<file path="src/rtl/gf_pkg.sv">
// GF(2^SYMB_WIDTH) helpers and RS(N_LEN, K_LEN) code constants shared by the
// encoder. The generator polynomial is evaluated at elaboration time.
package gf_pkg;

  localparam int SYMB_WIDTH = 8;
  localparam int POLY       = 285;
  localparam int N_LEN      = 255;
  localparam int K_LEN      = 239;
  localparam int ROOTS_NUM  = N_LEN - K_LEN;
  localparam int FIRST_ROOT = 1;
  localparam int CNT_WIDTH  = $clog2(N_LEN);

  typedef logic [SYMB_WIDTH-1:0] symb_t;
  typedef logic [ROOTS_NUM-1:0][SYMB_WIDTH-1:0] gen_poly_t;
  typedef enum logic {ST_DATA, ST_PARITY} enc_state_t;

  // Shift-and-add multiply, reducing by the primitive polynomial each step.
  function automatic symb_t gf_mult(input symb_t a, input symb_t b);
    symb_t p;
    symb_t x;
    p = '0;
    x = a;
    for (int i = 0; i < SYMB_WIDTH; i++) begin
      if (b[i]) p = p ^ x;
      x = x[SYMB_WIDTH-1] ? ((x << 1) ^ symb_t'(POLY)) : (x << 1);
    end
    return p;
  endfunction

  function automatic symb_t alpha_to_symb(input int e);
    symb_t s;
    s = symb_t'(1);
    for (int i = 0; i < (e % N_LEN); i++) s = gf_mult(s, symb_t'(2));
    return s;
  endfunction

  // g(x) = prod (x - alpha^(FIRST_ROOT+i)); the monic x^ROOTS_NUM term is dropped.
  function automatic gen_poly_t gen_gen_poly();
    logic [ROOTS_NUM:0][SYMB_WIDTH-1:0] g;
    symb_t root;
    gen_poly_t res;
    g    = '0;
    g[0] = symb_t'(1);
    for (int i = 0; i < ROOTS_NUM; i++) begin
      root = alpha_to_symb(FIRST_ROOT + i);
      for (int k = ROOTS_NUM; k > 0; k--) g[k] = g[k-1] ^ gf_mult(g[k], root);
      g[0] = gf_mult(g[0], root);
    end
    for (int k = 0; k < ROOTS_NUM; k++) res[k] = g[k];
    return res;
  endfunction

  localparam gen_poly_t GEN_POLY = gen_gen_poly();

endpackage

</file>
<file path="src/rtl/gf_const_mult.sv">
// Combinational multiply of a symbol by a fixed field constant.
module gf_const_mult
  import gf_pkg::*;
#(
  parameter logic [SYMB_WIDTH-1:0] COEF = '0
) (
  input  logic [SYMB_WIDTH-1:0] a,
  output logic [SYMB_WIDTH-1:0] y
);

  always_comb y = gf_mult(a, COEF);

endmodule

</file>
<file path="src/rtl/rs_enc.sv">
// Systematic RS encoder: message symbols pass straight through, then the
// LFSR remainder is shifted out, one symbol per clock with valid/ready on both sides.
module rs_enc
  import gf_pkg::*;
(
  input  logic                  clk,
  input  logic                  rst,
  input  logic                  in_valid,
  output logic                  in_ready,
  input  logic [SYMB_WIDTH-1:0] in_data,
  output logic                  out_valid,
  input  logic                  out_ready,
  output logic [SYMB_WIDTH-1:0] out_data,
  output logic                  out_last
);

  localparam logic [CNT_WIDTH-1:0] LAST_DATA = CNT_WIDTH'(K_LEN - 1);
  localparam logic [CNT_WIDTH-1:0] LAST_PAR  = CNT_WIDTH'(ROOTS_NUM - 1);

  enc_state_t           state_q, state_d;
  logic [CNT_WIDTH-1:0] data_cnt_q, data_cnt_d;
  logic [CNT_WIDTH-1:0] par_cnt_q, par_cnt_d;
  gen_poly_t            par_q, par_d;
  gen_poly_t            fb_prod;
  symb_t                fb;
  logic                 out_valid_q, out_valid_d;
  symb_t                out_data_q, out_data_d;
  logic                 out_last_q, out_last_d;
  logic                 adv;
  logic                 accept;

  assign adv      = !out_valid_q || out_ready;
  assign in_ready = (state_q == ST_DATA) && adv && !rst;
  assign accept   = in_valid && in_ready;

  // Feedback is forced to zero off-accept so idle/X input never reaches par.
  assign fb = accept ? (in_data ^ par_q[ROOTS_NUM-1]) : '0;

  for (genvar j = 0; j < ROOTS_NUM; j++) begin : g_mult
    gf_const_mult #(.COEF(GEN_POLY[j])) u_mult (
      .a (fb),
      .y (fb_prod[j])
    );
  end

  always_comb begin
    state_d     = state_q;
    data_cnt_d  = data_cnt_q;
    par_cnt_d   = par_cnt_q;
    par_d       = par_q;
    out_valid_d = out_valid_q;
    out_data_d  = out_data_q;
    out_last_d  = out_last_q;
    case (state_q)
      ST_DATA: begin
        if (accept) begin
          out_data_d  = in_data;
          out_valid_d = 1'b1;
          out_last_d  = 1'b0;
          par_d[0]    = fb_prod[0];
          for (int j = 1; j < ROOTS_NUM; j++) par_d[j] = par_q[j-1] ^ fb_prod[j];
          if (data_cnt_q == LAST_DATA) begin
            data_cnt_d = '0;
            state_d    = ST_PARITY;
          end else begin
            data_cnt_d = data_cnt_q + CNT_WIDTH'(1);
          end
        end else if (adv) begin
          out_valid_d = 1'b0;
          out_last_d  = 1'b0;
        end
      end
      ST_PARITY: begin
        if (adv) begin
          out_data_d  = par_q[ROOTS_NUM-1];
          out_valid_d = 1'b1;
          out_last_d  = (par_cnt_q == LAST_PAR);
          par_d       = {par_q[ROOTS_NUM-2:0], symb_t'(0)};
          if (par_cnt_q == LAST_PAR) begin
            par_cnt_d = '0;
            state_d   = ST_DATA;
          end else begin
            par_cnt_d = par_cnt_q + CNT_WIDTH'(1);
          end
        end
      end
      default: state_d = ST_DATA;
    endcase
  end

  always_ff @(posedge clk or posedge rst) begin
    if (rst) begin
      state_q     <= ST_DATA;
      data_cnt_q  <= '0;
      par_cnt_q   <= '0;
      par_q       <= '0;
      out_valid_q <= 1'b0;
      out_data_q  <= '0;
      out_last_q  <= 1'b0;
    end else begin
      state_q     <= state_d;
      data_cnt_q  <= data_cnt_d;
      par_cnt_q   <= par_cnt_d;
      par_q       <= par_d;
      out_valid_q <= out_valid_d;
      out_data_q  <= out_data_d;
      out_last_q  <= out_last_d;
    end
  end

  assign out_valid = out_valid_q;
  assign out_data  = out_data_q;
  assign out_last  = out_last_q;

endmodule
</file>
<file path="config.mk">
export PLATFORM = ihp-sg13g2
export DESIGN_NAME = rs_enc
export DESIGN_NICKNAME = d
export VERILOG_FILES = /design/src/rtl/gf_pkg.sv /design/src/rtl/gf_const_mult.sv /design/src/rtl/rs_enc.sv
export SDC_FILE = /design/constraint.sdc
export NUM_CORES = 1
export LEC_CHECK = 0
export BUFFER_PORTS_ARGS = -buffer_cell sg13g2_buf_2
export CAP_MARGIN = 30
export CORE_MARGIN = 18
export CORE_UTILIZATION = 56
export DETAILED_ROUTE_END_ITERATION = 8
export GPL_ROUTABILITY_DRIVEN = 0
export PLACE_DENSITY_LB_ADDON = 0.08
export SLEW_MARGIN = 10
export SYNTH_ARGS = -nofsm -noshare
export SYNTH_HDL_FRONTEND = slang
export SYNTH_SLANG_ARGS = --single-unit
</file>
<file path="constraint.sdc">
create_clock -name clk -period 3.2 [get_ports clk]
set_input_delay 0.48 -clock clk [delete_from_list [all_inputs] [get_ports clk]]
set_output_delay 0.48 -clock clk [all_outputs]
set_load 0.02 [all_outputs]
</file>
# Yosys cells after proc, flatten, opt, wreduce, memory -nomap -nowiden
# Cells that the tools add are included.
dict set report word_totals {
  reg_bits 155
  latchBits 0
  ram_bits 0
  mem_bits_ro 0
  input_bits 12
  out_inout_bits 11
  elab_cells 127
  n_memories 0
}
dict set report classes {
  addsub 2
  mul 0
  n_div 0
  n_lt_le_gt_ge 0
  eq_ne 5
  shift 0
  n_mux 28
  bitwise 60
  reduce_logical 10
}
# operator count
set op_table {}
lappend op_table {{$xor 8x8->8} 52}
lappend op_table {{$mux 128} 2}
lappend op_table {{$pmux 128 s2} 1}
lappend op_table {{$mux 8} 5}
lappend op_table {{$mux 5} 7}
lappend op_table {{$not 4->4} 7}
lappend op_table {{$add 8x1->8 const B} 2}
lappend op_table {{$pmux 8 s2} 1}
lappend op_table {{$mux 1} 9}
lappend op_table {{$eq 8x4->1 const B} 1}
lappend op_table {{$eq 8x8->1 const B} 1}
lappend op_table {{$reduce_and 2->1} 4}
lappend op_table {{$pmux 1 s2} 3}
lappend op_table {{$logic_and 1x1->1} 3}
lappend op_table {{$ne 3x3->1 const B} 1}
lappend op_table {{$logic_not 1->1} 2}
lappend op_table {{$ne 2x1->1 const B} 1}
lappend op_table {{$ne 2x2->1 const B} 1}
lappend op_table {{$logic_or 1x1->1} 1}
lappend op_table {{$not 1->1} 1}

# Logic depth before layout (Yosys ltp)
# Gate-level depths: netlist of run 1.
dict set report logic_depth {
  word_depth 24
  depth_mapped 10
}

# Modules after synthesis
# A second synthesis of run 1 with hierarchy kept.
dict set report hier_totals {
  hier_cells 944
  hier_area_um2 18350.8
}
# module n_inst cells_each area_per_inst_um2
set modules_own_cells {}
lappend modules_own_cells {rs_enc 1 682 14578.7}
lappend modules_own_cells {{gf_const_mult (g_mult[11].u_mult ...)} 3 18 261.3}
lappend modules_own_cells {{gf_const_mult (g_mult[14].u_mult ...)} 2 17 246.8}
lappend modules_own_cells {{gf_const_mult (g_mult[4].u_mult ...)} 2 16 232.2}
lappend modules_own_cells {{gf_const_mult (g_mult[0].u_mult ...)} 2 13 188.7}
lappend modules_own_cells {{gf_const_mult (g_mult[10].u_mult)} 1 22 319.3}
lappend modules_own_cells {{gf_const_mult (g_mult[12].u_mult)} 1 19 275.8}
lappend modules_own_cells {{gf_const_mult (g_mult[15].u_mult)} 1 17 237.7}
lappend modules_own_cells {{gf_const_mult (g_mult[5].u_mult)} 1 16 225.0}
lappend modules_own_cells {{gf_const_mult (g_mult[2].u_mult)} 1 15 210.5}
lappend modules_own_cells {{gf_const_mult (g_mult[6].u_mult)} 1 14 203.2}
lappend modules_own_cells {{gf_const_mult (g_mult[7].u_mult)} 1 13 181.4}

# Worst setup path after synthesis of run 1
# No wires, ideal clock.
dict set report synth_timing {
  kind {in2reg}
  from {in out_ready}
  to {reg par_q[44] (netlist name)}
  setup_time_ns 0.128
  t_arrival_ns 1.746
  t_required_ns 3.072
  setup_slack_ns 1.326
  stages 9
  n_path_buf 2
  cell_sequence {nor2b_1 -> nor3_1 -> nand2_1 -> buf_1 -> buf_2 -> nor2_1 -> xnor2_1 -> xnor2_1 -> a21oi_2}
}
dict set report synth_via {
  elab_chain_len 18
  elab_cells_between_ends 30
  classes_between {2 x eq/ne; 10 x mux; 13 x bitwise; 5 x reduce/logical}
}
# item line_no
set synth_rtl {}
lappend synth_rtl {{start, declared} rs_enc.sv:12} ;# input logic out_ready,
lappend synth_rtl {{$logic_or 1x1->1 *} rs_enc.sv:32} ;# assign adv = !out_valid_q || out_ready;
lappend synth_rtl {{$logic_and 1x1->1 * (2 in a row)} rs_enc.sv:33} ;# assign in_ready = (state_q == ST_DATA) && adv && !rst;
lappend synth_rtl {{named net in_ready} rs_enc.sv:9} ;# output logic in_ready,
lappend synth_rtl {{$logic_and 1x1->1 *} rs_enc.sv:34} ;# assign accept = in_valid && in_ready;
lappend synth_rtl {{$mux 8} rs_enc.sv:37} ;# assign fb = accept ? (in_data ^ par_q[ROOTS_NUM-1]) : '0;
lappend synth_rtl {{$mux 5} gf_pkg.sv:25} ;# x = x[SYMB_WIDTH-1] ? ((x << 1) ^ symb_t'(POLY)) : (x << 1);
lappend synth_rtl {{$not 4->4 (no source line) or $mux 5 (tied branches)} -}
lappend synth_rtl {{$mux 5 or $not 4->4 (tied branches)} -}
lappend synth_rtl {{$not 4->4 (no source line) or $mux 5 (tied branches)} -}
lappend synth_rtl {{$mux 5 or $not 4->4 (tied branches)} -}
lappend synth_rtl {{$not 4->4 (no source line) or $mux 5 (tied branches)} -}
lappend synth_rtl {{$mux 5 or $not 4->4 (tied branches)} -}
lappend synth_rtl {{$xor 8x8->8 or $mux 5 (tied branches)} -}
lappend synth_rtl {{$xor 8x8->8 (2 in a row)} gf_pkg.sv:24} ;# if (b[i]) p = p ^ x;
lappend synth_rtl {{$xor 8x8->8} rs_enc.sv:61} ;# for (int j = 1; j < ROOTS_NUM; j++) par_d[j] = par_q[j-1] ^ fb_prod[j];
lappend synth_rtl {{$mux 128} rs_enc.sv:56} ;# if (accept) begin
lappend synth_rtl {{$pmux 128 s2} rs_enc.sv:54} ;# case (state_q)
lappend synth_rtl {{end signal, assigned} rs_enc.sv:104} ;# par_q <= par_d;
lappend synth_rtl {{end, declared} rs_enc.sv:23} ;# gen_poly_t par_q, par_d;
# Mark *: on every way through the listed nets, which the timed path passes. The rest lies on a longest branch. The select of a mux whose other input is x is not followed.
# A chain may end at the register's enable or synchronous reset.

# Final worst setup path of run 1
dict set report layout_timing {
  from {reg par_q[125] (netlist name)}
  to {reg par_q[84] (netlist name)}
}
dict set report layout_via {
  elab_chain_len 12
  elab_cells_between_ends 14
  classes_between {6 x mux; 8 x bitwise}
}
# item line_no
set layout_rtl {}
lappend layout_rtl {{$xor 8x8->8 *} rs_enc.sv:37}
lappend layout_rtl {{$mux 8 *} rs_enc.sv:37}
lappend layout_rtl {{$mux 5 *} gf_pkg.sv:25}
lappend layout_rtl {{$not 4->4 (no source line)} -}
lappend layout_rtl {{$mux 5} gf_pkg.sv:25}
lappend layout_rtl {{$not 4->4 (no source line)} -}
lappend layout_rtl {{$mux 5} -}
lappend layout_rtl {{$xor 8x8->8 * (2 in a row)} gf_pkg.sv:24}
lappend layout_rtl {{$xor 8x8->8 *} rs_enc.sv:61}
lappend layout_rtl {{$mux 128 *} rs_enc.sv:56}
lappend layout_rtl {{$pmux 128 s2 *} rs_enc.sv:54}
# Every way passes the cells marked *; elsewhere a longest branch is shown, timed or not. The select of a mux whose other input is x is not followed.

==> results of run 1 <==
-- flip-flops by register name (all words and copies together) (netlist names) --
register    count
data_cnt_q      8
out_data        8
out_last        1
out_valid       1
par_cnt_q       8
par_q         128
state_q         1
-- synth_stat cells (all sizes together) --
| master | n | area share, % |
|---|---|---|
| xor2 | 34 | 3.2 |
| buf | 65 | 3.5 |
| and2 | 7 | 0.41 |
| a21oi | 48 | 2.9 |
| nand3b | 1 | 0.081 |
| nand2b | 15 | 0.87 |
| nand4 | 4 | 0.28 |
| a221oi | 20 | 1.9 |
| and4 | 1 | 0.093 |
| nand3 | 12 | 0.70 |
| xnor2 | 190 | 18 |
| nor2 | 90 | 4.2 |
| o21ai | 114 | 6.6 |
| nor3 | 6 | 0.35 |
| mux2 | 4 | 0.47 |
| nor2b | 11 | 0.64 |
| inv | 40 | 1.4 |
| a21o | 3 | 0.24 |
| nand2 | 95 | 4.5 |
| dfrbpq | 155 | 49 |
| nor4 | 1 | 0.14 |
| a22oi | 17 | 1.2 |
-- worst min path at each step --
stage / endpoint / slack (ns) / cells after the start / startpoint
after floorplan: par_cnt_q[3]$_DFFE_PP0P_ / 0.26 / 1 / par_cnt_q[3]$_DFFE_PP0P_
final: out_data[2]$_DFFE_PP0P_ / 0.28 / 2 / out_data[2]$_DFFE_PP0P_
after global routing: par_cnt_q[3]$_DFFE_PP0P_ / 0.29 / 1 / par_cnt_q[3]$_DFFE_PP0P_
after detailed placement: out_data[2]$_DFFE_PP0P_ / 0.28 / 2 / out_data[2]$_DFFE_PP0P_
after global placement: par_cnt_q[3]$_DFFE_PP0P_ / 0.27 / 1 / par_cnt_q[3]$_DFFE_PP0P_
after CTS: out_data[2]$_DFFE_PP0P_ / 0.29 / 2 / out_data[2]$_DFFE_PP0P_
-- cell type report --
type | count | area (um^2) | area share (%)
Clock buffer | 49 | 1500 | 8.59
Clock inverter | 5 | 27.2 | 0.155
Inverter | 40 | 220 | 1.25
Multi-Input combinational cell | 673 | 7230 | 41.3
Sequential cell | 155 | 7590 | 43.4
Timing Repair Buffer | 123 | 934 | 5.34
-- power by group --
part	internal [uW]	switching, uW	total (uW)
clock	1490	663	2150
combinational	1560	2230	3800
sequential	3710	362	4070
-- placed cells by master (no fill, tap or decap) --
| cell type | count |
|---|---|
| mux2_1 | 4 |
| o21ai_1 | 114 |
| nand3b_1 | 1 |
| nor2b_1 | 11 |
| a21oi_2 | 3 |
| xnor2_1 | 190 |
| buf_16 | 16 |
| buf_8 | 33 |
| a221oi_1 | 20 |
| a21oi_1 | 45 |
| nor4_2 | 1 |
| a21o_1 | 3 |
| inv_2 | 1 |
| buf_1 | 100 |
| and4_1 | 1 |
| inv_1 | 44 |
| nand2b_1 | 15 |
| nand2_2 | 2 |
| nor2_1 | 90 |
| nor3_1 | 6 |
| nand4_1 | 4 |
| dfrbpq_1 | 155 |
| nand2_1 | 93 |
| and2_1 | 7 |
| a22oi_1 | 17 |
| xor2_1 | 34 |
| nand3_1 | 12 |
| buf_2 | 23 |
-- kinds of logic after synthesis --
logic type | after synthesis
xor gates and xnor gates | 224
muxes | 4
and+or+nand+nor | 243
AOI/OAI and AO/OA | 202
buffers and inverters | 105
DFF | 155
-- through the flow --
step                cell area, um^2  cells  hold WS, ns  worst slack [ns]
floorplan                     15600    933        0.259              1.17
global placement              16000    991        0.269             0.622
detailed placement            16000    991        0.278             0.598
CTS                           17500   1045        0.285             0.877
global route                  17500   1045        0.292             0.679
finish                        17500   1045        0.283             0.859
-- routing by layer --
metal,global-route usage (%),up-vias,wire length [um]
Metal5,0,-,3
Metal4,0.215,2,1270
Metal3,15.8,175,13300
Metal2,25.2,3162,15700
Metal1,-,3401,-
-- worst min-delay path, stage by stage, from the launching register on --
cell	delay [ns]
dfrbpq_1	0.17
nand2_1	0.04
o21ai_1	0.04
==> metrics, run 1 <==
clock latency on the worst-skew pair=0.37 ns; # diodes=0; Yosys reg bits=155; Crit path max-delay family=XOR/XNOR gates; post-layout min period=2.34 ns; violated checks=fanout limit; drt total wl=30.3 mm; cell-by-cell trace of the critical path=xnor2_1 -> xnor2_1 -> xnor2_1 -> xor2_1 -> nand2_2 -> xor2_1 -> xnor2_1 -> a21oi_2; Worst Max-Slew Pin Slew=0.525 ns; setup TNS=0 ns; mux share of post-synthesis cell area=0.466%; Crit Path Max Fanout=6; layout cell share with drive strength beyond 1=7.56%; CTS tree=done; H-Tree Depth=5; Worst VDD drop=29600 uV; pins over their slew limit=0; first-pass GRT wire length=47.8 mm; DR iter-0 viols=335; core area=27100 um^2; Layout area overhead=12.3%; Fin. Hold Viols=0; most frequent CP cell=xnor2_1; part of the cycle the worst path needs=73.1%; Via-to-Cell Ratio=6.45; antenna violations before repair=0; fmax=427 MHz; # resized after CTS=0; Num Clock Sinks=155; mapped cell area=15600 um^2; largest net degree at the start of global routing=17; synthesized-area fraction occupied by and/or/nand/nor cells=12.2%; crit end category=flip-flop; warnings from Yosys=1; fraction of synthesized cell area in xor and xnor cells=20.9%; Worst path depth=8; post-DP HPWL=23.5 mm; cell row count=43; CTS clk-pin slew, worst paths=0.02 ns; Max-Cap Viols=0; Starting Density=57.6%; Chip Height=203 um; fin nets=1054; critical path's largest stage delay=0.45 ns; Pleak=0.712 uW; Tightest Hold Check Type=reg -> reg; port bufs=22; synth unique cells=27; Residual DRC=0; Crit-path slowest cell=xnor2_1; Wirelength per Cell=29.0 um; crit path to=par_q[84]$_DFFE_PP0P_; total CTS buffers=49; via count=6740; IO Pins=23; relative slew slack=79.1%; Tap Count=0; cells after synthesis=933; Pwr Density=572 nW/um^2; register area share after synthesis=48.7%; number of cells on the worst reg-to-reg path=8; Clock Path Buffers=3; CP Data Arrival Time=2.58 ns; vias in the first global route=6994; Crit. Startpoint=par_q[125]$_DFFE_PP0P_; Fin Clk Skew=0.00689 ns; CP Launch Type=flip-flop; crit path kind=reg -> reg; syn avg cell area=16.7 um^2; fillers=1345; R2R setup slack=0.86 ns; clk root buf=buf_8; Setup-failing EPs final=0; Worst R2R End=par_q[84]$_DFFE_PP0P_; max-fanout violation count=1; Post-CTS Hold Fix Bufs=0; total track usage=10.0%; post-layout util=64.7%; crit path buf inv count=0; Final ANT Viol Nets=0; Overall Power=10000 uW; Post CTS Setup Buffer Count=0; Req. time, crit path=3.44 ns; largest family of logic cells by synthesized area=XOR/XNOR gates; Synthesized Nets=945; reg-to-reg startpoint=par_q[125]$_DFFE_PP0P_; status=complete, but fails checks; die area=41200 um^2; RSZ-0062 raised after global routing=no; chip width=203 um; post-synthesis compound-gate area fraction=12.8%; Pre-antenna DRT Iters=4; total congestion overflow=0
Power figures use the tool's default switching activity.
==> run 2, diff against run 1 <==
ABC_AREA = 1   (was default)
clock period = 2.1 ns   (was 3.2 ns; I/O delays follow)
==> metrics, run 2 <==
status=complete, but fails checks; violated checks=fanout limit; most frequent CP cell=nand2_1; clk root buf=buf_8; Via-to-Cell Ratio=6.02; hold depth=3; CP Data Arrival Time=2.21 ns; max-fanout violation count=1; Tightest Hold Check Type=in -> reg; first-pass GRT wire length=44.9 mm; top cells by count, synth=175 x xnor2_1, 155 x dfrbpq_1, 132 x nor2_1; largest net degree at the start of global routing=17; total congestion overflow=0; warnings from Yosys=1; most frequent cells in the layout=175 x xnor2_1, 155 x dfrbpq_1, 151 x buf_1, 132 x nor2_1, 119 x a21oi_1; register area share after synthesis=50.0%; end of the worst hold path=out_data[2]$_DFFE_PP0P_; cells after synthesis=865; pins over their slew limit=0; total CTS buffers=49; Pre-antenna DRT Iters=4; top cell type by total area after synthesis=dfrbpq_1; Final ANT Viol Nets=0; Wirelength per Cell=26.7 um; die area=40200 um^2; via count=6462; RSZ-0062 raised after global routing=yes; Yosys reg bits=155; Reg with most FFs=par_q; sequential standard cell area=7590 um^2; crit end category=flip-flop; CP Launch Type=flip-flop; Crit Path Max Fanout=5; Synth Flop Type=dfrbpq_1; fin nets=1082; IO Pins=23; cell row count=43; Max-Cap Viols=0; Fin Hold WS=0.250 ns; antenna violations before repair=0; DR iter-0 viols=342; core area=26700 um^2; Num Clock Sinks=155; Layout area overhead=18.1%; chip width=201 um; part of the cycle the worst path needs=93.3%; Multi-input gate area=7080 um^2; synth top area cells=dfrbpq_1 50%, xnor2_1 17%, xor2_1 7.9%, a21oi_1 7.1%, nor2_1 6.3%; layout cell share with drive strength beyond 1=10.3%; Hold Path Origin=in_data[2]; most common cell after layout, fill and taps aside=xnor2_1; Starting Density=56.9%; Crit-path slowest cell=dfrbpq_1; mapped cell area=15200 um^2; cell-by-cell trace of the critical path=nor2_2 -> nand2_1 -> nor2b_2 -> buf_2 -> nand2_1 -> nand2_1 -> nand2_2 -> nand2_1 -> nand2_2 -> xnor2_1 -> buf_2 -> xnor2_1 -> xnor2_1 -> buf_1 -> xor2_1 -> a21oi_1; synth unique cells=28; Synthesized Nets=877; crit path kind=reg -> reg; CTS tree=done; Yosys top cell area share=50.0%; Worst R2R End=par_q[83]$_DFFE_PP0P_; Tap Count=0; fillers=1264; port bufs=22; post-layout min period=1.96 ns; Post-CTS Hold Fix Bufs=0; reg-to-reg startpoint=state_q$_DFF_PP0_; Residual DRC=0; H-Tree Depth=5; Fin. Hold Viols=0; Req. time, crit path=2.35 ns; critical path's largest stage delay=0.18 ns; Clock Path Buffers=3; number of cells on the worst reg-to-reg path=16; Setup-failing EPs final=0; fmax=510 MHz; Fin Clk Skew=0.0108 ns; syn avg cell area=17.5 um^2; CTS clk-pin slew, worst paths=0.03 ns; Worst Max-Slew Pin Slew=0.356 ns; Crit. Startpoint=state_q$_DFF_PP0_; post-DP HPWL=21.8 mm; top-count cell post-synth=xnor2_1; R2R setup slack=0.14 ns; drt total wl=28.6 mm; Chip Height=201 um; relative slew slack=85.8%; # diodes=0; max reg flops=128; vias in the first global route=6790; total track usage=9.81%; clock latency on the worst-skew pair=0.38 ns
[run 2: cell types whose count changed after synthesis, moves of 19 or more]
cell | previous run | this run
o21ai_1 | 114 | 6
nor2_1 | 90 | 132
nand2_1 | 93 | 61
a21oi_1 | 45 | 119
xor2_1 | 34 | 83
a221oi_1 | 20 | 1
[run 2: worst max-delay path by stage]
stage	end	slack, ns	cells after the start
final	par_q[83]$_DFFE_PP0P_	0.14	16
after global routing	par_q[70]$_DFFE_PP0P_	-0.009	15
after CTS	par_q[107]$_DFFE_PP0P_	0.01	12
after detailed placement	par_q[13]$_DFFE_PP0P_	-0.17	15
after global placement	par_q[107]$_DFFE_PP0P_	-0.07	14
after floorplan	par_q[70]$_DFFE_PP0P_	0.02	14
[run 2: metrics by stage]
stage          cell area (um^2)  setup WS (ns)  cells  util [%]  TNS [ns]
2_1_floorplan             15200         0.0238    865         -         0
3_5_place_dp              16300         -0.170   1009      61.0     -2.77
4_1_cts                   17800         0.0130   1065      66.8         0
3_3_place_gp              16300        -0.0748   1009      61.0    -0.759
5_1_grt                   17900       -0.00911   1073      67.2   -0.0227
6_report                  17900          0.140   1073      67.2         0
[run 2: area by class of cell]
class | instances | area share (%)
timing repair buffer | 198 | 8.76
multi-input combinational | 640 | 39.5
inverter | 26 | 0.820
clock inverter | 5 | 0.152
clock buffer | 49 | 8.39
sequential | 155 | 42.4
[run 2: repair_timing]
item / in CTS / in global routing
endpoints found under the setup margin: 1 / 55
pin swaps: 2 / 10
resized for setup: 0 / 8
setup buffers: 2 / 8
hold endpoints to repair: 0 / 0
gates cloned: 0 / 0
[run 2: logic make-up after synthesis]
group	share of synthesized area [%]
AO/OA/AOI/OAI	7.72
XOR/XNOR	24.7
AND/OR/NAND/NOR	12.0
buffers and inverters	3.43
flip-flops	50.0
multiplexers	2.15
[run 2: worst max-delay path: cells and delay by family (launching register included)]
family | cells | cell delay [ns]
compound gates | 1 | 0.06
xor+xnor | 4 | 0.53
buf+inv | 3 | 0.38
flops | 1 | 0.18
simple gates | 8 | 0.68
[run 2: routing by layer]
layer	vias to the layer above	track usage, %	wire length [um]
Metal1	3308	-	-
Metal2	2991	23.7	14600
Metal3	161	16.0	13000
Metal4	2	0.320	1070
Metal5	-	0	8
Power of run 2 is left out: the tool's default activity adds up to more than one toggle a clock period on the data nets, which glitch-free logic cannot reach.
==> run 3, diff against run 2 <==
CORE_MARGIN = default   (was 18)
PLACE_DENSITY = 0.83   (was default)
PLACE_DENSITY_LB_ADDON = default   (was 0.08)
==> metrics, run 3 (same netlist as run 2, synthesis figures left out) <==
DR iter-0 viols=440; CP Data Arrival Time=2.38 ns; sequential standard cell area=7600 um^2; crit path kind=reg -> reg; most common cell after layout, fill and taps aside=xnor2_1; Max-Cap Viols=0; placed instance count=1001; Post-CTS Hold Fix Bufs=0; chip width=200 um; Chip Height=200 um; Wirelength per Cell=26.9 um; max-fanout violation count=1; Starting Density=56.9%; Post-Layout Cell Count=1079; CTS tree=done; setup TNS=-0.0604 ns; Layout area overhead=18.5%; part of the cycle the worst path needs=102%; fin nets=1088; Place WS=-0.118 ns; CP Launch Type=flip-flop; Setup-failing EPs final=3; die area=39800 um^2; relative slew slack=84.8%; most frequent CP cell=xnor2_1; Via-to-Cell Ratio=6.07; status=complete, but fails checks; IO Pins=23; via count=6553; Clock Path Buffers=3; crit end category=flip-flop; cell row count=43; antenna violations before repair=0; Fin Hold WS=0.243 ns; Multi-input gate area=7100 um^2; Tightest Hold Check Type=in -> reg; total CTS buffers=49; Worst Max-Slew Pin Slew=0.381 ns; # diodes=0; core area=26700 um^2; cell-by-cell trace of the critical path=nor2_2 -> nand3_1 -> nor2_2 -> buf_1 -> nand2_2 -> nand2_2 -> xnor2_1 -> xnor2_1 -> xnor2_1 -> buf_1 -> xnor2_1 -> buf_2 -> xor2_1 -> a21oi_1; CTS clk-pin slew, worst paths=0.03 ns; Num Clock Sinks=155; Pre-antenna DRT Iters=5; layout cell share with drive strength beyond 1=11.6%; fmax=469 MHz; first-pass GRT wire length=44.4 mm; RSZ-0062 raised after global routing=yes; Crit Path Max Fanout=5; Reg with most FFs=par_q; post-DP HPWL=20.6 mm; PnR worst setup slack=-0.0326 ns; Fin Clk Skew=0.00575 ns; largest net degree at the start of global routing=17; drt total wl=29.0 mm; port bufs=22; Final ANT Viol Nets=0; H-Tree Depth=5; vias in the first global route=6663; post-layout min period=2.13 ns; Crit-path slowest cell=xnor2_1; fillers=1170; most frequent cells in the layout=175 x xnor2_1, 154 x dfrbpq_1, 148 x buf_1, 130 x nor2_1, 119 x a21oi_1; clk root buf=buf_8; Residual DRC=0; clock latency on the worst-skew pair=0.37 ns; Req. time, crit path=2.35 ns; critical path's largest stage delay=0.25 ns; pins over their slew limit=0; total congestion overflow=0; max reg flops=128; Fin. Hold Viols=0; violated checks=fanout limit, setup timing; Tap Count=0; total track usage=9.77%
run 3: cell count changes in the layout (fill, tap and decap cells not counted), moves of 3 or more:
cell     delta
buf_2      +11
nand2_1     -4
nand2_2     +4
buf_1       -3
run 3: path summary, 6_finish.rpt:
path | start | to | slack, ns | cells after the start
worst max-delay path | state_q$_DFF_PP0_ | par_q[21]$_DFFE_PP0P_ | -0.03 | 14
max in group asynchronous | rst | par_q[111]$_DFFE_PP0P_ | 1.20 | 5
min in group asynchronous | rst | par_q[14]$_DFFE_PP0P_ | 0.42 | 3
worst min register to register | par_cnt_q[3]$_DFFE_PP0P_ | par_cnt_q[3]$_DFFE_PP0P_ | 0.28 | 1
worst max register to register | state_q$_DFF_PP0_ | par_q[21]$_DFFE_PP0P_ | -0.03 | 14
worst min-delay path | out_ready | out_valid$_DFFE_PP0P_ | 0.24 | 5
run 3: cell type report:
class | instances | area share [%]
repair buffers | 204 | 9.00
flip-flops and latches | 155 | 42.2
multi-input cells | 640 | 39.5
inverters | 26 | 0.807
clock buffers | 49 | 8.36
clock inverters | 5 | 0.151
run 3: stage by stage:
stage               cell area, um^2  utilization, %
floorplan                     15200               -
finish                        18000            67.4
global placement              16200            60.7
global route                  18000            67.4
CTS                           17700            66.5
detailed placement            16200            60.7
run 3: per-layer routing:
metal | part of all wire (%) | GRT usage [%] | wire length (um) | vias to the layer above
Metal5 | 0.18 | 0 | 51 | -
Metal4 | 5.0 | 0.545 | 1440 | 14
Metal3 | 42 | 14.8 | 12200 | 207
Metal2 | 53 | 24.8 | 15300 | 3020
Metal1 | - | - | - | 3312
run 3: repair_timing:
action                                  4_1_cts  5_1_grt
pin swaps                                     0       27
resized for setup                             1       21
gates cloned                                  0        0
setup buffers                                 0       24
endpoints found under the setup margin        6       34
run 3: critical path, delay by kind of cell (launching register included):
family,cells,cell delay (ns)
flip-flops,1,0.19
AO/OA/AOI/OAI,1,0.07
buffers and inverters,3,0.36
XOR/XNOR,5,0.85
AND/OR/NAND/NOR,5,0.52
Power of run 3 is left out for the same reason.
